This run uses the ASAP7 PDK with modified .lib files. The gates' delay, capacitance and power values were changed, so the results differ from those of the original ASAP7. The other PDK files (.lef, .gds, wire RC) are unchanged.

File: config.mk
export PLATFORM = asap7
export DESIGN_NAME = comb_sweep_ctrl
export DESIGN_NICKNAME = d
export VERILOG_FILES = /design/src/rtl/comb_sweep_ctrl.sv
export SDC_FILE = /design/constraint.sdc
export NUM_CORES = 1
export LEC_CHECK = 0
export BC_NLDM_LIB_FILES = /design/modified/asap7sc7p5t_AO_RVT_FF_nldm_211120.lib /design/modified/asap7sc7p5t_INVBUF_RVT_FF_nldm_220122.lib /design/modified/asap7sc7p5t_OA_RVT_FF_nldm_211120.lib /design/modified/asap7sc7p5t_SIMPLE_RVT_FF_nldm_211120.lib /design/modified/asap7sc7p5t_SEQ_RVT_FF_nldm_220123.lib
export BUFFER_PORTS_ARGS = -buffer_cell BUFx2_ASAP7_75t_R
export CORE_UTILIZATION = 56
export CORNER = BC
export DETAILED_ROUTE_END_ITERATION = 7
export HOLD_SLACK_MARGIN = 8.0
export PLACE_DENSITY = 0.81
export SYNTH_ARGS = -nofsm -noshare
export SYNTH_HDL_FRONTEND = slang
export SYNTH_SLANG_ARGS = --single-unit
File: constraint.sdc
# times in ps, capacitances in fF
create_clock -name clk -period 190 [get_ports clk]
set_input_delay 19 -clock clk [delete_from_list [all_inputs] [get_ports clk]]
set_output_delay 19 -clock clk [all_outputs]
set_load 5 [all_outputs]
File: src/rtl/comb_sweep_ctrl.sv
`default_nettype none
// ============================================================================
// Module   : comb_sweep_ctrl
// Brief    : Clocked sweep sequencer that drives every input vector onto the
//            shared A/B/C/D bus, compares all variant outputs and records
//            mismatch statistics plus the truth table of variant 0.
// Revision : 1.0 - initial release
// ============================================================================
module comb_sweep_ctrl #(
    parameter int N_IN   = 4,
    parameter int N_IMPL = 4
) (
    input  logic                   clk,
    input  logic                   rst,
    input  logic                   start,
    input  logic                   abort,
    output logic [N_IN-1:0]        abcd,
    input  logic [N_IMPL-1:0]      y_in,
    output logic                   busy,
    output logic                   done,
    output logic                   result_ok,
    output logic [N_IN:0]          mismatch_cnt,
    output logic                   first_fail_valid,
    output logic [N_IN-1:0]        first_fail_vec,
    output logic [(1<<N_IN)-1:0]   truth_table
);

    localparam logic [N_IN-1:0] LAST_VEC = {N_IN{1'b1}};
    localparam logic [N_IN-1:0] VEC_ONE  = {{(N_IN-1){1'b0}}, 1'b1};
    localparam logic [N_IN:0]   CNT_ONE  = {{N_IN{1'b0}}, 1'b1};
    localparam logic [N_IN:0]   CNT_ZERO = {(N_IN+1){1'b0}};

    typedef enum logic [1:0] {
        ST_IDLE   = 2'd0,
        ST_DRIVE  = 2'd1,
        ST_SAMPLE = 2'd2,
        ST_DONE   = 2'd3
    } state_t;

    state_t          state_q;
    logic            vec_mismatch;
    logic [N_IN:0]   mismatch_cnt_d;

    // Variants agree only when every output bit carries the same value.
    assign vec_mismatch   = (y_in != {N_IMPL{1'b0}}) && (y_in != {N_IMPL{1'b1}});
    assign mismatch_cnt_d = vec_mismatch ? (mismatch_cnt + CNT_ONE) : mismatch_cnt;

    always_ff @(posedge clk) begin
        if (rst) begin
            state_q          <= ST_IDLE;
            abcd             <= '0;
            busy             <= 1'b0;
            done             <= 1'b0;
            result_ok        <= 1'b0;
            mismatch_cnt     <= '0;
            first_fail_valid <= 1'b0;
            first_fail_vec   <= '0;
            truth_table      <= '0;
        end else begin
            case (state_q)
                ST_IDLE: begin
                    done <= 1'b0;
                    if (start) begin
                        state_q          <= ST_DRIVE;
                        abcd             <= '0;
                        busy             <= 1'b1;
                        result_ok        <= 1'b0;
                        mismatch_cnt     <= '0;
                        first_fail_valid <= 1'b0;
                        first_fail_vec   <= '0;
                        truth_table      <= '0;
                    end
                end
                ST_DRIVE: begin
                    if (abort) begin
                        state_q <= ST_IDLE;
                        busy    <= 1'b0;
                    end else begin
                        state_q <= ST_SAMPLE;
                    end
                end
                ST_SAMPLE: begin
                    // Abort discards the sample taken on this edge.
                    if (abort) begin
                        state_q <= ST_IDLE;
                        busy    <= 1'b0;
                    end else begin
                        truth_table[abcd] <= y_in[0];
                        mismatch_cnt      <= mismatch_cnt_d;
                        if (vec_mismatch && !first_fail_valid) begin
                            first_fail_valid <= 1'b1;
                            first_fail_vec   <= abcd;
                        end
                        if (abcd != LAST_VEC) begin
                            abcd    <= abcd + VEC_ONE;
                            state_q <= ST_DRIVE;
                        end else begin
                            state_q   <= ST_DONE;
                            busy      <= 1'b0;
                            done      <= 1'b1;
                            result_ok <= (mismatch_cnt_d == CNT_ZERO);
                        end
                    end
                end
                ST_DONE: begin
                    state_q <= ST_IDLE;
                    done    <= 1'b0;
                end
                default: begin
                    state_q <= ST_IDLE;
                    busy    <= 1'b0;
                    done    <= 1'b0;
                end
            endcase
        end
    end

endmodule
`default_nettype wire
File: asap7_excerpts/config.mk
# From asap7/config.mk (excerpt)
# The design's config.mk overrides what is set with ?=.
export DONT_USE_CELLS          = *x1p*_ASAP7* *xp*_ASAP7*
export DONT_USE_CELLS          += SDF* ICG*
export IO_PLACER_H             ?= M4
export IO_PLACER_V             ?= M5
export PLACE_DENSITY ?= 0.60
export MIN_ROUTING_LAYER       ?= M2
export MIN_CLK_ROUTING_LAYER   ?= M4
export MAX_ROUTING_LAYER       ?= M7
File: asap7_excerpts/tech.lef
# From asap7/lef/asap7_tech_1x_201209.lef (excerpt)
LAYER M1
  TYPE ROUTING ;
  DIRECTION VERTICAL ;
  PITCH 0.036 ;
  WIDTH 0.018 ;
END M1
LAYER M2
  TYPE ROUTING ;
  DIRECTION HORIZONTAL ;
  WIDTH 0.018 ;
  PITCH 0.045 0.036 ;
END M2
LAYER M3
  TYPE ROUTING ;
  DIRECTION VERTICAL ;
  PITCH 0.036 ;
  WIDTH 0.018 ;
END M3
LAYER M4
  TYPE ROUTING ;
  DIRECTION HORIZONTAL ;
  PITCH 0.048 ;
  WIDTH 0.024 ;
END M4
LAYER M5
  TYPE ROUTING ;
  DIRECTION VERTICAL ;
  PITCH 0.048 ;
  WIDTH 0.024 ;
END M5
LAYER M6
  TYPE ROUTING ;
  DIRECTION HORIZONTAL ;
  PITCH 0.064 ;
  WIDTH 0.032 ;
END M6
LAYER M7
  TYPE ROUTING ;
  DIRECTION VERTICAL ;
  PITCH 0.064 ;
  WIDTH 0.032 ;
  TYPE ROUTING ;
  DIRECTION VERTICAL ;
END M7
# From asap7/lef/asap7sc7p5t_28_R_1x_220121a.lef (excerpt)
SITE asap7sc7p5t
  CLASS CORE ;
  SIZE 0.054 BY 0.270 ;
END asap7sc7p5t
File: asap7_excerpts/setRC.tcl
# From asap7/setRC.tcl (excerpt)
# kohm/um and fF/um, for estimates until the routed wires are extracted.
set_layer_rc -layer M2 -resistance 4.62311E-02 -capacitance 1.84542E-01
set_layer_rc -layer M3 -resistance 3.63251E-02 -capacitance 1.53955E-01
set_layer_rc -layer M4 -resistance 2.03083E-02 -capacitance 1.89434E-01
set_layer_rc -layer M5 -resistance 1.93005E-02 -capacitance 1.71593E-01
set_layer_rc -layer M6 -resistance 1.18619E-02 -capacitance 1.76146E-01
set_layer_rc -layer M7 -resistance 1.25311E-02 -capacitance 1.47030E-01
set_wire_rc -signal -resistance 3.23151E-02 -capacitance 1.73323E-01
set_wire_rc -clock -resistance 5.13971E-02 -capacitance 1.44549E-01
File: asap7_excerpts/modified/cells.lib
/* modified .lib: these are not the original PDK's values */
/* Excerpt of the modified library that the flow read. It holds, for a selection of cell families,
   the type with the most instances after synthesis of the first run. Some cells of the worst setup
   path after layout of the first run are included. Delay tables are given for some arcs of that
   path, cut to the rows and columns near its slews and loads. Where several tables fit an arc's
   edges, the slowest sets its delay; tables that set no delay on this path are left out. Further
   tables are examples, with their first few index points only. All files have the units and
   conditions of the first. Everything else is left out. */
/* /design/modified/asap7sc7p5t_AO_RVT_FF_nldm_211120.lib (modified) */
library (asap7sc7p5t_AO_RVT_FF_nldm_211120) {
  delay_model : table_lookup;
  capacitive_load_unit (1,ff);
  leakage_power_unit : "1pW";
  time_unit : "1ps";
  voltage_unit : "1V";
  input_threshold_pct_fall : 50;
  input_threshold_pct_rise : 50;
  nom_voltage : 0.77;
  output_threshold_pct_fall : 50;
  output_threshold_pct_rise : 50;
  slew_lower_threshold_pct_fall : 10;
  slew_lower_threshold_pct_rise : 10;
  slew_upper_threshold_pct_fall : 90;
  slew_upper_threshold_pct_rise : 90;
  lu_table_template (delay_template_7x7_x1) {
    variable_1 : input_net_transition;
    variable_2 : total_output_net_capacitance;
  }
  cell (AO21x1_ASAP7_75t_R) {
    area : 0.08748;
    leakage_power () {
      value : 112.361;
    }
    pin (Y) {
      direction : output;
      function : "(A1 * A2) + (B)";
      timing () {
        related_pin : "A1";
        timing_sense : positive_unate;
        timing_type : combinational;
        cell_rise (delay_template_7x7_x1) {
          index_1 ("5, 10, 20");
          index_2 ("0.72, 1.44");
          values ( \
            "10.0905, 11.952", \
            "10.809, 12.6735", \
            "11.9986, 13.8972" \
          );
        }
      }
    }
    pin (A1) {
      direction : input;
      capacitance : 0.551807;
      rise_capacitance : 0.551807;
      fall_capacitance : 0.544321;
    }
    pin (A2) {
      direction : input;
      capacitance : 0.564414;
      rise_capacitance : 0.564414;
      fall_capacitance : 0.564261;
    }
    pin (B) {
      direction : input;
      capacitance : 0.564672;
      rise_capacitance : 0.557868;
      fall_capacitance : 0.564672;
    }
  }
}
/* /design/modified/asap7sc7p5t_INVBUF_RVT_FF_nldm_220122.lib (modified) */
library (asap7sc7p5t_INVBUF_RVT_FF_nldm_211120) {
  lu_table_template (delay_template_7x7_x1) {
    variable_1 : input_net_transition;
    variable_2 : total_output_net_capacitance;
  }
  power_lut_template (power_template_7x7_x1) {
    variable_1 : input_transition_time;
    variable_2 : total_output_net_capacitance;
  }
  cell (BUFx2_ASAP7_75t_R) {
    area : 0.0729;
    leakage_power () {
      value : 145.254;
    }
    pin (Y) {
      direction : output;
      function : "A";
    }
    pin (A) {
      direction : input;
      capacitance : 0.519338;
      rise_capacitance : 0.519338;
      fall_capacitance : 0.519035;
    }
  }
  cell (BUFx3_ASAP7_75t_R) {
    area : 0.08748;
    pin (Y) {
      direction : output;
      function : "A";
      timing () {
        related_pin : "A";
        timing_sense : positive_unate;
        timing_type : combinational;
        cell_fall (delay_template_7x7_x1) {
          index_1 ("10, 20, 40");
          index_2 ("5.76, 11.52, 23.04");
          values ( \
            "11.9529, 15.1206, 21.1199", \
            "13.9894, 17.1655, 23.1601", \
            "17.1789, 20.4176, 26.4405" \
          );
        }
      }
    }
    pin (A) {
      direction : input;
      capacitance : 0.624162;
      rise_capacitance : 0.624029;
      fall_capacitance : 0.624162;
    }
  }
  cell (INVx1_ASAP7_75t_R) {
    area : 0.04374;
    leakage_power () {
      value : 53.1644;
    }
    pin (Y) {
      direction : output;
      function : "!A";
      internal_power () {
        related_pin : "A";
        rise_power (power_template_7x7_x1) {
          index_1 ("5, 10");
          index_2 ("0.72, 1.44");
          values ( \
            "0.234171, 0.241175", \
            "0.225467, 0.229682" \
          );
        }
      }
    }
    pin (A) {
      direction : input;
      capacitance : 0.492276;
      rise_capacitance : 0.492248;
      fall_capacitance : 0.492276;
    }
  }
  cell (INVx4_ASAP7_75t_R) {
    area : 0.08748;
    pin (Y) {
      direction : output;
      function : "!A";
      timing () {
        related_pin : "A";
        timing_sense : negative_unate;
        timing_type : combinational;
        cell_fall (delay_template_7x7_x1) {
          index_1 ("20, 40, 80, 160");
          index_2 ("2.88, 5.76");
          values ( \
            "5.63278, 7.85606", \
            "7.04794, 10.0514", \
            "8.71978, 12.6834", \
            "10.4493, 15.7714" \
          );
        }
      }
    }
    pin (A) {
      direction : input;
      capacitance : 1.86718;
      rise_capacitance : 1.86718;
      fall_capacitance : 1.86452;
    }
  }
}
/* /design/modified/asap7sc7p5t_OA_RVT_FF_nldm_211120.lib (modified) */
library (asap7sc7p5t_OA_RVT_FF_nldm_211120) {
  lu_table_template (delay_template_7x7_x1) {
    variable_1 : input_net_transition;
    variable_2 : total_output_net_capacitance;
  }
  power_lut_template (power_template_7x7_x1) {
    variable_1 : input_transition_time;
    variable_2 : total_output_net_capacitance;
  }
  cell (OA21x2_ASAP7_75t_R) {
    area : 0.10206;
    leakage_power () {
      value : 210.74;
    }
    pin (Y) {
      direction : output;
      function : "(A1 * B) + (A2 * B)";
      internal_power () {
        related_pin : "B";
        when : "(!A1 * A2)";
        rise_power (power_template_7x7_x1) {
          index_1 ("5, 10, 20");
          index_2 ("1.44, 2.88");
          values ( \
            "0.223311, 0.233645", \
            "0.217243, 0.226891", \
            "0.212351, 0.219256" \
          );
        }
      }
    }
    pin (A1) {
      direction : input;
      capacitance : 0.593623;
      rise_capacitance : 0.585715;
      fall_capacitance : 0.593623;
    }
    pin (A2) {
      direction : input;
      capacitance : 0.62255;
      rise_capacitance : 0.62255;
      fall_capacitance : 0.622484;
    }
    pin (B) {
      direction : input;
      capacitance : 0.610868;
      rise_capacitance : 0.610868;
      fall_capacitance : 0.604082;
    }
  }
  cell (OAI22x1_ASAP7_75t_R) {
    area : 0.1458;
    pin (Y) {
      direction : output;
      function : "(!A1 * !A2) + (!B1 * !B2)";
      timing () {
        related_pin : "B1";
        timing_sense : negative_unate;
        timing_type : combinational;
        when : "(A1 * A2 * !B2)";
        cell_rise (delay_template_7x7_x1) {
          index_1 ("20, 40");
          index_2 ("0.72, 1.44");
          values ( \
            "11.0555, 12.9288", \
            "13.7647, 16.0144" \
          );
        }
      }
    }
    pin (A1) {
      direction : input;
      capacitance : 1.14973;
      rise_capacitance : 1.13404;
      fall_capacitance : 1.14973;
    }
    pin (A2) {
      direction : input;
      capacitance : 1.28178;
      rise_capacitance : 1.28178;
      fall_capacitance : 1.28086;
    }
    pin (B1) {
      direction : input;
      capacitance : 1.06021;
      rise_capacitance : 1.05889;
      fall_capacitance : 1.06021;
    }
    pin (B2) {
      direction : input;
      capacitance : 1.19929;
      rise_capacitance : 1.19929;
      fall_capacitance : 1.1835;
    }
  }
}
/* /design/modified/asap7sc7p5t_SIMPLE_RVT_FF_nldm_211120.lib (modified) */
library (asap7sc7p5t_SIMPLE_RVT_FF_nldm_250407) {
  lu_table_template (delay_template_7x7) {
    variable_1 : input_net_transition;
    variable_2 : total_output_net_capacitance;
  }
  cell (AND3x1_ASAP7_75t_R) {
    area : 0.08748;
    cell_leakage_power : 116.068;
    leakage_power () {
      value : 116.068;
    }
    pin (Y) {
      direction : output;
      function : "(A * B * C)";
      timing () {
        related_pin : "A";
        timing_sense : positive_unate;
        timing_type : combinational;
        cell_rise (delay_template_7x7) {
          index_1 ("5, 10, 20");
          index_2 ("0.72, 1.44");
          values ( \
            "18.7602, 21.8093", \
            "20.2559, 23.2879", \
            "23.2205, 26.2685" \
          );
        }
      }
    }
    pin (A) {
      direction : input;
      capacitance : 0.463859;
      rise_capacitance : 0.46322;
      fall_capacitance : 0.463859;
    }
    pin (B) {
      direction : input;
      capacitance : 0.434837;
      rise_capacitance : 0.434837;
      fall_capacitance : 0.426906;
    }
    pin (C) {
      direction : input;
      capacitance : 0.458246;
      rise_capacitance : 0.458246;
      fall_capacitance : 0.449769;
    }
  }
  cell (NAND2x1_ASAP7_75t_R) {
    area : 0.08748;
    cell_leakage_power : 127.79;
    leakage_power () {
      value : 127.79;
    }
    pin (Y) {
      direction : output;
      function : "(!A) + (!B)";
      timing () {
        related_pin : "A";
        timing_sense : negative_unate;
        timing_type : combinational;
        cell_rise (delay_template_7x7) {
          index_1 ("5, 10");
          index_2 ("0.72, 1.44");
          values ( \
            "6.82435, 8.58634", \
            "8.2667, 10.0392" \
          );
        }
      }
    }
    pin (A) {
      direction : input;
      capacitance : 1.1653;
      rise_capacitance : 1.1653;
      fall_capacitance : 1.12893;
    }
    pin (B) {
      direction : input;
      capacitance : 1.16699;
      rise_capacitance : 1.16526;
      fall_capacitance : 1.16699;
    }
  }
  cell (NOR2x1_ASAP7_75t_R) {
    area : 0.08748;
    cell_leakage_power : 65.1395;
    leakage_power () {
      value : 65.1395;
    }
    pin (Y) {
      direction : output;
      function : "(!A * !B)";
      timing () {
        related_pin : "A";
        timing_sense : negative_unate;
        timing_type : combinational;
        cell_rise (delay_template_7x7) {
          index_1 ("5, 10, 20");
          index_2 ("0.72, 1.44");
          values ( \
            "6.72714, 8.60009", \
            "7.93548, 9.86821", \
            "9.49221, 11.7966" \
          );
        }
      }
    }
    pin (A) {
      direction : input;
      capacitance : 1.10033;
      rise_capacitance : 1.06328;
      fall_capacitance : 1.10033;
    }
    pin (B) {
      direction : input;
      capacitance : 1.11523;
      rise_capacitance : 1.11523;
      fall_capacitance : 1.11325;
    }
  }
  cell (OR3x1_ASAP7_75t_R) {
    area : 0.08748;
    cell_leakage_power : 117.219;
    leakage_power () {
      value : 117.219;
    }
    pin (Y) {
      direction : output;
      function : "(A) + (B) + (C)";
      timing () {
        related_pin : "B";
        timing_sense : positive_unate;
        timing_type : combinational;
        cell_fall (delay_template_7x7) {
          index_1 ("10, 20");
          index_2 ("2.88, 5.76, 11.52");
          values ( \
            "29.5234, 37.5855, 52.498", \
            "31.929, 39.9912, 54.9061" \
          );
        }
      }
    }
    pin (A) {
      direction : input;
      capacitance : 0.588326;
      rise_capacitance : 0.588326;
      fall_capacitance : 0.58722;
    }
    pin (B) {
      direction : input;
      capacitance : 0.551868;
      rise_capacitance : 0.541314;
      fall_capacitance : 0.551868;
    }
    pin (C) {
      direction : input;
      capacitance : 0.581641;
      rise_capacitance : 0.569847;
      fall_capacitance : 0.581641;
    }
  }
  cell (OR4x1_ASAP7_75t_R) {
    area : 0.10206;
    pin (Y) {
      direction : output;
      function : "(A) + (B) + (C) + (D)";
      timing () {
        related_pin : "C";
        timing_sense : positive_unate;
        timing_type : combinational;
        cell_fall (delay_template_7x7) {
          index_1 ("10, 20, 40");
          index_2 ("1.44, 2.88, 5.76");
          values ( \
            "31.3631, 36.4967, 45.1319", \
            "33.2852, 38.4191, 47.0574", \
            "36.6462, 41.8444, 50.5746" \
          );
        }
      }
    }
    pin (A) {
      direction : input;
      capacitance : 0.591237;
      rise_capacitance : 0.591237;
      fall_capacitance : 0.589842;
    }
    pin (B) {
      direction : input;
      capacitance : 0.552281;
      rise_capacitance : 0.54193;
      fall_capacitance : 0.552281;
    }
    pin (C) {
      direction : input;
      capacitance : 0.551101;
      rise_capacitance : 0.539699;
      fall_capacitance : 0.551101;
    }
    pin (D) {
      direction : input;
      capacitance : 0.567399;
      rise_capacitance : 0.555003;
      fall_capacitance : 0.567399;
    }
  }
  cell (XNOR2x2_ASAP7_75t_R) {
    area : 0.16038;
    cell_leakage_power : 277.857;
    leakage_power () {
      value : 277.857;
    }
    pin (Y) {
      direction : output;
      function : "(A * B) + (!A * !B)";
      timing () {
        related_pin : "A";
        timing_sense : non_unate;
        timing_type : combinational;
        cell_rise (delay_template_7x7) {
          index_1 ("5, 10, 20");
          index_2 ("1.44, 2.88, 5.76");
          values ( \
            "24.0529, 26.6831, 31.4053", \
            "25.3932, 28.0297, 32.747", \
            "27.739, 30.372, 35.1016" \
          );
        }
      }
    }
    pin (A) {
      direction : input;
      capacitance : 1.00648;
      rise_capacitance : 1.00052;
      fall_capacitance : 1.00648;
    }
    pin (B) {
      direction : input;
      capacitance : 0.943336;
      rise_capacitance : 0.943336;
      fall_capacitance : 0.853942;
    }
  }
}
/* /design/modified/asap7sc7p5t_SEQ_RVT_FF_nldm_220123.lib (modified) */
library (asap7sc7p5t_SEQ_RVT_FF_nldm_220123) {
  lu_table_template (delay_template_7x7) {
    variable_1 : input_net_transition;
    variable_2 : total_output_net_capacitance;
  }
  power_lut_template (passive_power_template_7x1) {
    variable_1 : input_transition_time;
  }
  cell (DFFHQNx1_ASAP7_75t_R) {
    area : 0.2916;
    leakage_power () {
      value : 278.791;
    }
    pin (QN) {
      direction : output;
      function : "IQN";
      timing () {
        related_pin : "CLK";
        timing_sense : non_unate;
        timing_type : rising_edge;
        cell_rise (delay_template_7x7) {
          index_1 ("10, 20, 40");
          index_2 ("1.44, 2.88, 5.76");
          values ( \
            "40.9365, 46.7165, 56.4019", \
            "43.6985, 49.4709, 59.1361", \
            "47.6331, 53.4035, 63.0676" \
          );
        }
      }
    }
    pin (CLK) {
      direction : input;
      capacitance : 0.52723;
      rise_capacitance : 0.522623;
      fall_capacitance : 0.52723;
      internal_power () {
        when : "(!D * !QN)";
        fall_power (passive_power_template_7x1) {
          index_1 ("5, 10, 20");
          values ( \
            "0.817531, 0.810932, 0.805058" \
          );
        }
      }
    }
    pin (D) {
      direction : input;
      capacitance : 0.627563;
      rise_capacitance : 0.627563;
      fall_capacitance : 0.625449;
    }
    ff (IQN,IQNN) {
      clocked_on : "CLK";
      next_state : "!D";
    }
  }
}
The following results are with the modified .lib, not the original.
Word level (Yosys, flattened, before mapping) --
Cells that the tools add are included.
Storage, ports and cells: flip-flop bits (word level) 35, bits of input ports 8, output and inout port bits 33, word-level logic and storage cells 79
Operators by class: $add $sub $neg 2, $lt $le $gt $ge 2, eq/ne operators 12, multiplexer cells 37, reductions and logical operators 17
Operator list (number):
- $mux W16 | 2
- $pmux W16 S2 | 1
- $mux W4 | 5
- $bwmux W16 | 1
- $pmux W4 S2 | 2
- $reduce_and A4 Y1 | 4
- $mux W5 | 3
- $mux W1 | 12
- $ne A2 B2 Y1 const B | 6
- $pmux W5 S2 | 1
- $mux W2 | 4
- $ne A4 B4 Y1 const B | 2
- $pmux W2 S4 | 1
- $pmux W1 S2 | 3
- $reduce_and A3 Y1 | 2
- $add A5 B1 Y5 const B | 1
- $logic_not A5 Y1 | 1
- $lt A4 B5 Y1 const B | 1
- $add A4 B1 Y4 const B | 1
- $demux W1 S4 | 1
- $eq A2 B2 Y1 const B | 2
- $ge A4 B1 Y1 const B | 1
- $reduce_bool A2 Y1 | 2
- $reduce_bool A4 Y1 | 1
- 8 further kinds | 10

Longest topological paths before layout --
Gate-level depths: netlist of the first run.
depth after elaboration 7, mapped depth 7, depth with buffers taken out 5

Worst setup path after synthesis of the first run --
Ideal clock, no wire load.
path kind register to register, start register abcd[0], end register state_q[1], setup time 15.7 ps, arrival 154.7 ps, data required time 174.3 ps, setup slack 19.6 ps, stages on the path, launching flop included 7, buffers on the path 1, period minus slack after synthesis 170.4 ps, cell sequence DFFHQNx1 -> BUFx6f -> OR4x1 -> OR3x1 -> OA21x2 -> OR3x1 -> INVx2
Between the ends: cells in the longest elaborated chain, start to end 4
RTL lines:
- start: declaration | RTL line 17 | output logic [N_IN-1:0] abcd,
- start signal: assignment | RTL line 95 | abcd <= abcd + VEC_ONE;
- $ne A4 B4 Y1 | RTL line 94 | if (abcd != LAST_VEC) begin
- $mux W2 | RTL line 94
- $mux W2 | RTL line 84 | if (abort) begin
- $pmux W2 S4 | RTL line 60 | case (state_q)
- end signal: assignment | RTL line 64 | state_q <= ST_DRIVE;
- end signal: assignment | RTL line 85 | state_q <= ST_IDLE;
- end signal: assignment | RTL line 96 | state_q <= ST_DRIVE;
- end: declaration | RTL line 40 | state_t state_q;
Every way passes these cells. A chain may end at the register's enable or synchronous reset.

Worst setup path in the final report of the first run --
start register state_q[0], end register first_fail_vec[3]
Between the ends: cells in the longest elaborated chain, start to end 3, elaborated cells between the ends (all ways) 8, those cells by class eq/ne (4); mux (1); reduce/logical (3)
RTL lines:
- start signal: assignment | RTL line 50 | state_q <= ST_IDLE;
- start signal: assignment | RTL line 64
- start signal: assignment | RTL line 76 | state_q <= ST_IDLE;
- $eq A2 B2 Y1 / $logic_not A2 Y1 (equally long branches) | RTL line 60
- $ne A2 B2 Y1 (no source line) / $reduce_bool A2 Y1 (equally long branches)
- $reduce_and A4 Y1 (no source line)
- end signal: assignment | RTL line 57 | first_fail_vec <= '0;
- end signal: assignment | RTL line 70 | first_fail_vec <= '0;
- end signal: assignment | RTL line 92 | first_fail_vec <= abcd;
- end: declaration | RTL line 24 | output logic [N_IN-1:0] first_fail_vec,
Parallel ways exist; a longest one is shown, timed or not.

The excerpt's cells in the synthesized netlist of the first run --
Instances and area:
- INVx1 | number 38, area 1.662 µm²
- DFFHQNx1 | number 35, area 10.206 µm²
- OA21x2 | number 25, area 2.552 µm²
- OR3x1 | number 14, area 1.225 µm²
- AO21x1 | number 10, area 0.875 µm²
- AND3x1 | number 9, area 0.787 µm²
- NAND2x1 | number 9, area 0.787 µm²
- BUFx2 | number 9, area 0.656 µm²
- NOR2x1 | number 7, area 0.612 µm²
- OAI22x1 | number 5, area 0.729 µm²
- OR4x1 | number 3, area 0.306 µm²
- BUFx3 | number 3, area 0.262 µm²
- XNOR2x2 | number 1, area 0.160 µm²
- INVx4 | number 1, area 0.087 µm²
- types not in the excerpt (18) | number 59, area 6.605 µm²
- total | number 228, area 27.512 µm²

Slew, load and delay along the final worst setup path of the first run --
Loads are pin plus wire capacitance. Wire resistance can move a delay away from a plain table lookup.
Launch: path kind register to register, clock arrival at the launching flip-flop 24.4 ps
Arc by arc:
- DFFHQNx1 | arc CLK->QN, transitions rise->rise, input wire delay 0.0 ps, input transition 16.5 ps, load 5.21 fF, cell delay 56.1 ps, output arrival 80.5 ps
- INVx4 | arc A->Y, transitions rise->fall, input wire delay 0.4 ps, input transition 42.6 ps, load 3.99 fF, cell delay 8.2 ps, output arrival 89.1 ps
- OR3x1 | arc B->Y, transitions fall->fall, input wire delay 0.4 ps, input transition 11.3 ps, load 3.02 fF, cell delay 30.1 ps, output arrival 119.5 ps
- BUFx3 | arc A->Y, transitions fall->fall, input wire delay 0.2 ps, input transition 22.4 ps, load 6.47 fF, cell delay 14.4 ps, output arrival 134.0 ps
- OR4x1 | arc C->Y, transitions fall->fall, input wire delay 1.1 ps, input transition 10.6 ps, load 4.77 fF, cell delay 41.9 ps, output arrival 177.0 ps
- OAI22x1 | arc B1->Y, transitions fall->rise, input wire delay 0.7 ps, input transition 34.8 ps, load 0.81 fF, cell delay 13.3 ps, output arrival 191.0 ps
End of the path: arrival 191.1 ps, data required time 203.2 ps, setup slack 12.1 ps

The following results are with the modified .lib, not the original.
==> key figures, run 1 <==
Route
  – M4 WL: roughly 52 microns
  – Router iterations before antenna repair: 4
  – First DRT Iteration DRCs: 40
  – Wire per inst: 1.66 microns
  – Wire length on M2: a little over 200 microns
  – ANT nets after route: 0
  – WL M3: roughly 260 microns
  – Post-route DRC violation count: 0
  – Vias per cell: 6.70
  – Drt total wl: between 500 and 600 microns
  – Vias after detailed routing: 2,177

Logic synthesis
  – Area leader, netlist: DFFHQNx1
  – Post-Syn Area: 27.5 sq um
  – Mapped Cells: 228
  – Synth top area cells: DFFHQNx1 (37%), OA21x2 (9.3%), OA211x2 (7.6%)
  – Syn_area_per_cell: 0.121 sq um
  – Top_reg_cell synth: DFFHQNx1
  – Yosys cell types: 32
  – Syn Nets: 236
  – Post-synth ARST share: 0%
  – Sequential fraction of the synthesis area: 37.1%
  – Synth top cells by count: INVx1 (38), DFFHQNx1 (35), OA21x2 (25), OA211x2 (18), OR3x1 (14)
  – Most common cell in the netlist: INVx1
  – Seq cells post-synth: 35
  – Yosys top cell area share: 37.1%
  – Yosys warnings: 1

Floorplan
  – Area of the core: 47.0 sq um
  – Initial core utilization: around three fifths
  – Die height: about 9.0 microns
  – # rows: 25
  – Die width: 9.01 microns
  – I/O pin total: between 40 and 50
  – Die area: 81.2 sq um

Timing
  – Final TNS setup: 0 ps
  – Maximum operating frequency: 5.62 GHz
  – Slew headroom: roughly 87%
  – Final hold violations: 0
  – Final Slew Violations: 0
  – Endpoints failing setup: 0
  – Worst Skew: approximately 2.1 ps
  – RSZ-0062 raised after global routing: no
  – Clock period minus worst slack: 178 ps
  – Final period util: 93.7%
  – Tightest Pin Transition: 42.6 ps

Critical path
  – Reg2reg end: first_fail_vec[3]
  – Crit path DAT: 191 ps
  – Family with the most delay on the worst path: simple AND/OR/NAND/NOR gates
  – CP peak stage delay: between 50 and 60 ps
  – Worst-path fanout max: 8
  – WP data required: 203 ps
  – R2R setup slack: 12 ps
  – Startpoint types: flip-flop
  – FF-to-FF path depth: 5
  – WS Path Type: flip-flop to flip-flop
  – Crit path buf inv count: 2
  – Worst Setup End Kind: flip-flop
  – CP cell instances: INVx4 -> OR3x1 -> BUFx3 -> OR4x1 -> OAI22x1
  – R2R Path Start: state_q[0]
  – CP max stage cell: DFFHQNx1

Finish
  – Area Growth Syn to Fin: 17.9%
  – Final design utilization: 69.0%
  – Post-route cell area: between 30 and 40 sq um
  – FILL cells: 267
  – Register Area: around 10 sq um
  – Share of cells above drive strength 1: a little over two fifths
  – Multi-input gate area: 14.2 sq um
  – Nets: around 280
  – ANT cells: 0

Clock tree
  – Worst-Skew Late Latency: between 20 and 25 ps
  – Cts bufs inserted: 5
  – Clock slew at reported path FFs: 17 ps
  – TritonCTS Sinks: 35
  – CTS tree: done
  – Root Driver: BUFx2
  – PostCTS Resize Cnt: 0
  – CTS max path bufs: 2
  – Number of H-tree levels: 2

Place
  – Detail Placement HPWL: 410 microns
  – Routability cong.: 0.505
  – Port Buffers: 40
  – Post-placement cell area: 31.6 sq um

Flow run
  – Number of max-cap violations: 0

Hold path
  – Hold Path Class: primary input to flip-flop
  – Worst Hold End: busy
  – Worst hold path stage count: 3
  – Hold Path Origin: rst

Global routing
  – Largest net degree at the start of global routing: 19
  – GRT overflow: 0
  – GRT Overall Usage: 8.71%
  – Vias in the first global route: 2,057
  – First-pass GRT wire length: 893 microns

Run status
  – Status: finished, final reports clean

Power
  – Power Dens Cells: 16,000 nW/um^2
  – Leakage: 37.1 nW
  – Worst vdd ir: 3.13 mV
-- worst max-delay path by stage --
stage	start	to	slack, ps	cells after the start
after floorplan	abcd[0]	state_q[1]	20	6
after global placement	state_q[0]	result_ok	15	6
after detailed placement	state_q[0]	result_ok	13	6
after CTS	state_q[0]	first_fail_vec[3]	14	5
after global routing	state_q[0]	first_fail_vec[2]	9	5
final	state_q[0]	first_fail_vec[3]	12	5
-- layer usage --
| layer | global-route usage, % | vias up | part of all wire (%) |
|---|---|---|---|
| M4 | 3.39 | 27 | 9.6 |
| M5 | 2.84 | 0 | 3.3 |
| M7 | 0 | - | 0 |
| M6 | 0 | 0 | 0 |
| M2 | 18.6 | 1163 | 38 |
| M3 | 17.6 | 105 | 49 |
| M1 | - | 882 | - |
-- power by group --
part	leakage [nW]	total [mW]	switching, mW	internal [mW]
Combinational	25.8	0.0480	0.0285	0.0194
Sequential	10.7	0.315	0.00189	0.313
Clock	0.697	0.157	0.0941	0.0634
-- metrics by stage --
step	setup slack [ps]	total power, mW	std cells	hold slack, ps
after floorplan	19.6	0.364	228	21.8
after global placement	15.3	0.373	315	31.0
after detailed placement	13.4	0.373	315	30.9
after CTS	14.5	0.521	325	9.87
after global routing	9.01	0.531	325	9.91
final	12.1	0.520	325	10.0
-- tightest hold or removal path, cell delays in order --
cell	delay (ps)
BUFx2	6
BUFx2	15
AOI21x1	6
-- placed cells by master (no fill, tap or decap) --
cell type,synthesis,routed
AO32x1,1,1
INVx1,38,38
AO221x1,1,1
AND3x1,9,9
OR3x1,14,14
AND3x2,1,1
BUFx2,9,47
NOR2x1,7,7
AOI211x1,1,1
XNOR2x2,1,1
NOR3x1,1,1
OR2x2,1,1
OR3x2,2,2
INVx2,1,1
OA211x2,18,18
OAI21x1,5,5
AO21x1,10,10
OR4x1,3,3
AND2x2,8,8
OAI22x1,5,5
AOI21x1,4,4
BUFx4,0,2
NAND2x1,9,9
AND4x1,4,4
INVx4,1,1
AND5x1,4,4
OR5x1,3,3
OR4x2,1,1
INVx3,1,2
OA21x2,25,25
BUFx3,3,11
DFFHQNx1,35,35
-- registers in the layout (all words and copies together), names as in the netlist --
| name | flops |
|---|---|
| done | 1 |
| state_q | 2 |
| first_fail_vec | 4 |
| first_fail_valid | 1 |
| abcd | 4 |
| result_ok | 1 |
| mismatch_cnt | 5 |
| busy | 1 |
| truth_table | 16 |
-- kinds of logic after synthesis --
logic type / synth area share [%]
xor gates and xnor gates: 0.583
DFF: 37.1
buffers and inverters: 11.2
AOI/OAI and AO/OA: 28.1
and+or+nand+nor: 22.9
-- area by class of cell --
class / instances / area share (%)
Multi-Input combinational cell: 138 / 43.8
Timing Repair Buffer: 53 / 12.4
Clock inverter: 1 / 0.225
Clock buffer: 7 / 1.75
Tap cell: 50 / 4.50
Sequential cell: 35 / 31.5
Inverter: 41 / 5.80
-- repair_timing --
item,CTS,global route
setup buffers,0,0
hold buffers,2,0
hold endpoints to repair,7,0
(Power assumes the default switching activity.)
==> run 2, diff against run 1 <==
CORE_UTILIZATION = 59   (was 56)
PLACE_DENSITY = 0.95   (was 0.81)
clock period = 215 ps   (was 190 ps; I/O delays follow)
The following results are with the modified .lib, not the original.
==> key figures, run 2 (same netlist as run 1, synthesis figures left out) <==
Timing
  – Slew headroom: 71.6% (-15 points)
  – Clock period minus worst slack: 188 ps (+9.90 ps)
  – Final period util: 87.4% (-6.3 points)
  – Tightest Pin Transition: 90.7 ps (+48.1 ps)
  – Worst Skew: 2.05 ps (-0.0359 ps)
  – Final Slew Violations: 0 (unchanged)
  – Final TNS setup: 0 ps (unchanged)
  – Final hold violations: 0 (unchanged)
  – RSZ-0062 raised after global routing: no
  – Maximum operating frequency: 5.32 GHz (-5.3%)
  – Endpoints failing setup: 0 (unchanged)

Floorplan
  – # rows: 24 (-4.0%)
  – Die area: 77.9 sq um (-4.0%)
  – Initial core utilization: 62.9% (+4.4 points)
  – Die width: 8.83 microns (-2.0%)
  – Die height: 8.83 microns (-2.0%)
  – Area of the core: 43.7 sq um (-7.0%)
  – I/O pin total: 41 (unchanged)

Finish
  – Most common cell after layout, fill and taps aside: BUFx2
  – Largest registers: truth_table (16), mismatch_cnt (5)
  – Register name with the most flops: truth_table
  – ANT cells: 0 (unchanged)
  – Area Growth Syn to Fin: 15.8%
  – Nets: 277 (-1.8%)
  – Max FFs per register: 16 (unchanged)
  – Commonest non-fill, non-tap cells in the layout: BUFx2 (46), INVx1 (38), DFFHQNx1 (35)
  – Share of cells above drive strength 1: 42.8% (-1.2 points)

Clock tree
  – Setup bufs post-CTS: 0 (unchanged)
  – Worst-Skew Late Latency: 25 ps (about the same)
  – TritonCTS Sinks: 35 (unchanged)
  – CTS tree: done
  – Cts bufs inserted: 5 (unchanged)
  – Clock slew at reported path FFs: 17 ps (about the same)
  – PostCTS Resize Cnt: 0 (unchanged)
  – Hold buffer count at CTS: 1 (-1)
  – Number of H-tree levels: 2 (unchanged)
  – CTS max path bufs: 2 (unchanged)
  – Root Driver: BUFx2

Place
  – Port Buffers: 40 (unchanged)
  – Routability cong.: 0.518 (+2.5%)
  – Detail Placement HPWL: 425 microns (+3.5%)

Route
  – Post-route DRC violation count: 0 (unchanged)
  – Wire per inst: 1.75 microns (+5.6%)
  – First DRT Iteration DRCs: 47 (+18%)
  – Drt total wl: 555 microns (+3.0%)
  – Router iterations before antenna repair: 4 (unchanged)
  – ANT nets after route: 0 (unchanged)
  – Vias per cell: 6.99 (+4.4%)
  – Vias after detailed routing: 2,217 (+1.8%)

Critical path
  – WS Path Type: flip-flop to flip-flop
  – FF-to-FF path depth: 4 (-1)
  – Startpoint types: flip-flop
  – Worst-path fanout max: 16 (+8)
  – WP data required: 237 ps (+33 ps)
  – Crit path DAT: 210 ps (+18 ps)
  – Worst Setup End Kind: flip-flop

Global routing
  – First-pass GRT wire length: 910 microns (+1.9%)
  – Vias in the first global route: 2,051 (-0.29%)
  – GRT overflow: 0 (unchanged)
  – Largest net degree at the start of global routing: 24 (+5)
  – GRT Overall Usage: 9.12% (+0.41 points)

Flow run
  – Number of max-cap violations: 0 (unchanged)

Hold path
  – Hold Path Class: primary input to flip-flop
  – Worst hold path stage count: 3 (unchanged)

Run status
  – Status: finished, final reports clean

Power
  – Worst vdd ir: 3.21 mV (+2.6%)
  – Power Dens Cells: 14,100 nW/um^2 (-12%)
  – Total Power: 0.448 mW (-14%)
  – Leakage: 36.2 nW (-2.5%)
[run 2: cell types whose count changed in the layout (fill, tap and decap cells not counted)]
| cell | change |
|---|---|
| BUFx2 | -1 |
| BUFx4 | -2 |
| BUFx4f | +1 |
| BUFx3 | -4 |
[run 2: final timing paths]
kind	from	to	slack [ps]
max	state_q[1]	truth_table[12]	27
min	abort	state_q[1]	9
max reg2reg	state_q[1]	truth_table[12]	27
min reg2reg	first_fail_vec[2]	first_fail_vec[2]	35
[run 2: final cells by class]
class | instances | area [sq um]
inverter | 41 | 1.88
sequential | 35 | 10.2
multi-input combinational | 138 | 14.2
fill | 237 | 11.9
tap | 48 | 1.40
clock inverter | 1 | 0.0729
clock buffer | 6 | 0.481
timing repair buffer | 48 | 3.60
[run 2: per-stage QoR]
step	area (sq um)	hold WS, ps	utilization, %	std cells	setup slack [ps]
2_1_floorplan	27.5	24.3	-	228	44.6
3_3_place_gp	31.2	33.0	71.4	309	30.1
3_5_place_dp	31.2	33.4	71.4	309	25.9
4_1_cts	31.9	8.35	72.8	317	29.5
5_1_grt	31.9	8.20	72.8	317	22.4
6_report	31.9	8.68	72.8	317	27.2
[run 2: layer usage]
metal / wire [microns] / track usage (%)
M5: 19 / 2.95
M4: 70 / 3.99
M3: 273 / 18.5
M7: 0 / 0
M6: 0 / 0
M2: 192 / 18.8
[run 2: worst max-delay path, cell delays in order, from the launching register on]
cell      delay [ps]
DFFHQNx1          64
INVx3             11
OR3x1             50
OA211x2           41
OA21x2            15
[run 2: power by group]
part	switching (mW)	leakage [nW]	internal (mW)
Sequential	0.00119	10.7	0.276
Clock	0.0838	0.588	0.0456
Combinational	0.0256	24.9	0.0156
Total	0.111	36.2	0.337
==> run 3, diff against run 2 <==
PLACE_DENSITY = unset   (was 0.95)
PLACE_DENSITY_LB_ADDON = 0.08   (was unset)
The following results are with the modified .lib, not the original.
==> key figures, run 3 (same netlist as run 1, synthesis figures left out) <==
Run status
  – Status: finished, final reports clean

Floorplan
  – I/O pin total: 41 (unchanged)
  – Area of the core: 43.7 sq um (unchanged)
  – # rows: 24 (unchanged)
  – Die height: 8.83 microns (unchanged)
  – Die width: 8.83 microns (unchanged)
  – Die area: 77.9 sq um (unchanged)
  – Initial core utilization: 62.9% (unchanged)

Route
  – Post-route DRC violation count: 0 (unchanged)
  – Vias after detailed routing: 2,191 (-1.2%)
  – Router iterations before antenna repair: 2 (-2)
  – Wire per inst: 1.71 microns (-2.1%)
  – First DRT Iteration DRCs: 24 (-49%)
  – ANT nets after route: 0 (unchanged)
  – Vias per cell: 6.87 (-1.8%)
  – Drt total wl: 547 microns (-1.4%)

Clock tree
  – PostCTS Resize Cnt: 0 (unchanged)
  – CTS max path bufs: 2 (unchanged)
  – Number of H-tree levels: 2 (unchanged)
  – CTS tree: done
  – Root Driver: BUFx2
  – Worst-Skew Late Latency: 24 ps (about the same)
  – Cts bufs inserted: 5 (unchanged)
  – TritonCTS Sinks: 35 (unchanged)
  – Clock slew at reported path FFs: 15 ps (about the same)

Global routing
  – Largest net degree at the start of global routing: 24 (unchanged)
  – Grt M2 use: 19.6% (+0.77 points)
  – Vias in the first global route: 2,030 (-1.0%)
  – GRT overflow: 0 (unchanged)
  – GR Util M3: 17.9% (-0.61 points)
  – Routing usage on M4: 3.41% (-0.59 points)
  – GRT Overall Usage: 8.98% (-0.14 points)
  – Gr busiest metal: M2
  – First-pass GRT wire length: 901 microns (-0.99%)

Timing
  – Final Slew Violations: 0 (unchanged)
  – RSZ-0062 raised after global routing: no
  – Worst Setup Slack, final: 42.2 ps (+15.0 ps)
  – Clock period minus worst slack: 173 ps (-15.0 ps)
  – Worst Skew: 2.00 ps (-0.0577 ps)
  – Maximum operating frequency: 5.79 GHz (+8.7%)
  – Final TNS setup: 0 ps (unchanged)
  – Final period util: 80.4% (-7.0 points)
  – Slew headroom: 74.3% (+2.7 points)
  – Final hold violations: 0 (unchanged)
  – Endpoints failing setup: 0 (unchanged)
  – Final hold slack: 9.20 ps (+0.517 ps)
  – Tightest Pin Transition: 82.3 ps (-8.49 ps)

Place
  – Routability cong.: 0.514 (-0.68%)
  – Post-placement cell area: 31.3 sq um (+0.28%)
  – Port Buffers: 40 (unchanged)
  – Dpl ws: 42.4 ps (+16.5 ps)
  – Detail Placement HPWL: 410 microns (-3.4%)

Finish
  – Most common cell after layout, fill and taps aside: BUFx2
  – Register name with the most flops: truth_table
  – Final design utilization: 73.3% (+0.43 points)
  – Nets: 278 (+0.36%)
  – Area Growth Syn to Fin: 16.5%
  – Max FFs per register: 16 (unchanged)
  – Commonest non-fill, non-tap cells in the layout: BUFx2 (46), INVx1 (38), DFFHQNx1 (35)
  – Share of cells above drive strength 1: 43.2% (+0.42 points)
  – Post-route cell area: 32.0 sq um (+0.59%)
  – Largest registers: truth_table (16), mismatch_cnt (5)
  – ANT cells: 0 (unchanged)

Critical path
  – Crit path DAT: 196 ps (-14 ps)
  – WS Path Type: flip-flop to flip-flop
  – Worst-path fanout max: 16 (unchanged)
  – WP data required: 238 ps (about the same)
  – Worst Setup End Kind: flip-flop
  – Startpoint types: flip-flop
  – FF-to-FF path depth: 5 (+1)

Power
  – Worst vdd ir: 3.02 mV (-5.8%)
  – Power Dens Cells: 14,200 nW/um^2 (+1.3%)
  – Leakage: 36.6 nW (+1.0%)

Hold path
  – Hold Path Class: primary input to flip-flop
  – Worst hold path stage count: 3 (unchanged)

Flow run
  – Number of max-cap violations: 0 (unchanged)
==> run 3: cell count changes in the layout (fill, tap and decap cells not counted), sizes merged <==
cell  change
INV       +1
BUF       +1
==> run 3: routing by layer <==
metal	routed length, microns	vias up
M1	-	874
M2	199	1143
M3	267	147
M4	61	27
M5	18	0
M6	0	0
M7	0	-
==> run 3: cell type report <==
class	instances	area, sq um
Timing Repair Buffer	49	3.69
Clock inverter	2	0.175
Multi-Input combinational cell	138	14.2
Fill cell	234	11.7
Tap cell	48	1.40
Inverter	41	1.88
Sequential cell	35	10.2
Clock buffer	6	0.481
==> run 3: path summary, 6_finish.rpt <==
| path | start | endpoint | slack [ps] |
|---|---|---|---|
| max reg2reg | state_q[0] | truth_table[5] | 42 |
| min reg2reg | first_fail_vec[1] | first_fail_vec[1] | 36 |
| min | abort | state_q[1] | 9 |
| max | state_q[0] | truth_table[5] | 42 |
==> run 3: what timing repair did <==
item,in CTS,in global routing
endpoints found under the hold margin,4,0
hold buffers,1,0
endpoints found under the setup margin,0,0
setup buffers,0,0
==> run 3: critical path, stage by stage, from the launching register on <==
cell,delay (ps)
DFFHQNx1,41
BUFx3,13
INVx4,6
OR3x1,50
OA211x2,42
OA21x2,15
==> run 3: report_power, final <==
group | total (mW) | internal, mW | leakage [nW] | switching [mW]
logic | 0.0414 | 0.0158 | 25.2 | 0.0256
registers | 0.277 | 0.276 | 10.7 | 0.000911
clock network | 0.138 | 0.0510 | 0.721 | 0.0868
==> run 3: through the flow <==
| step | instances | power, mW |
|---|---|---|
| final | 319 | 0.456 |
| after global routing | 319 | 0.465 |
| after CTS | 319 | 0.458 |
| after detailed placement | 310 | 0.328 |
| after global placement | 310 | 0.328 |
| after floorplan | 228 | 0.321 |
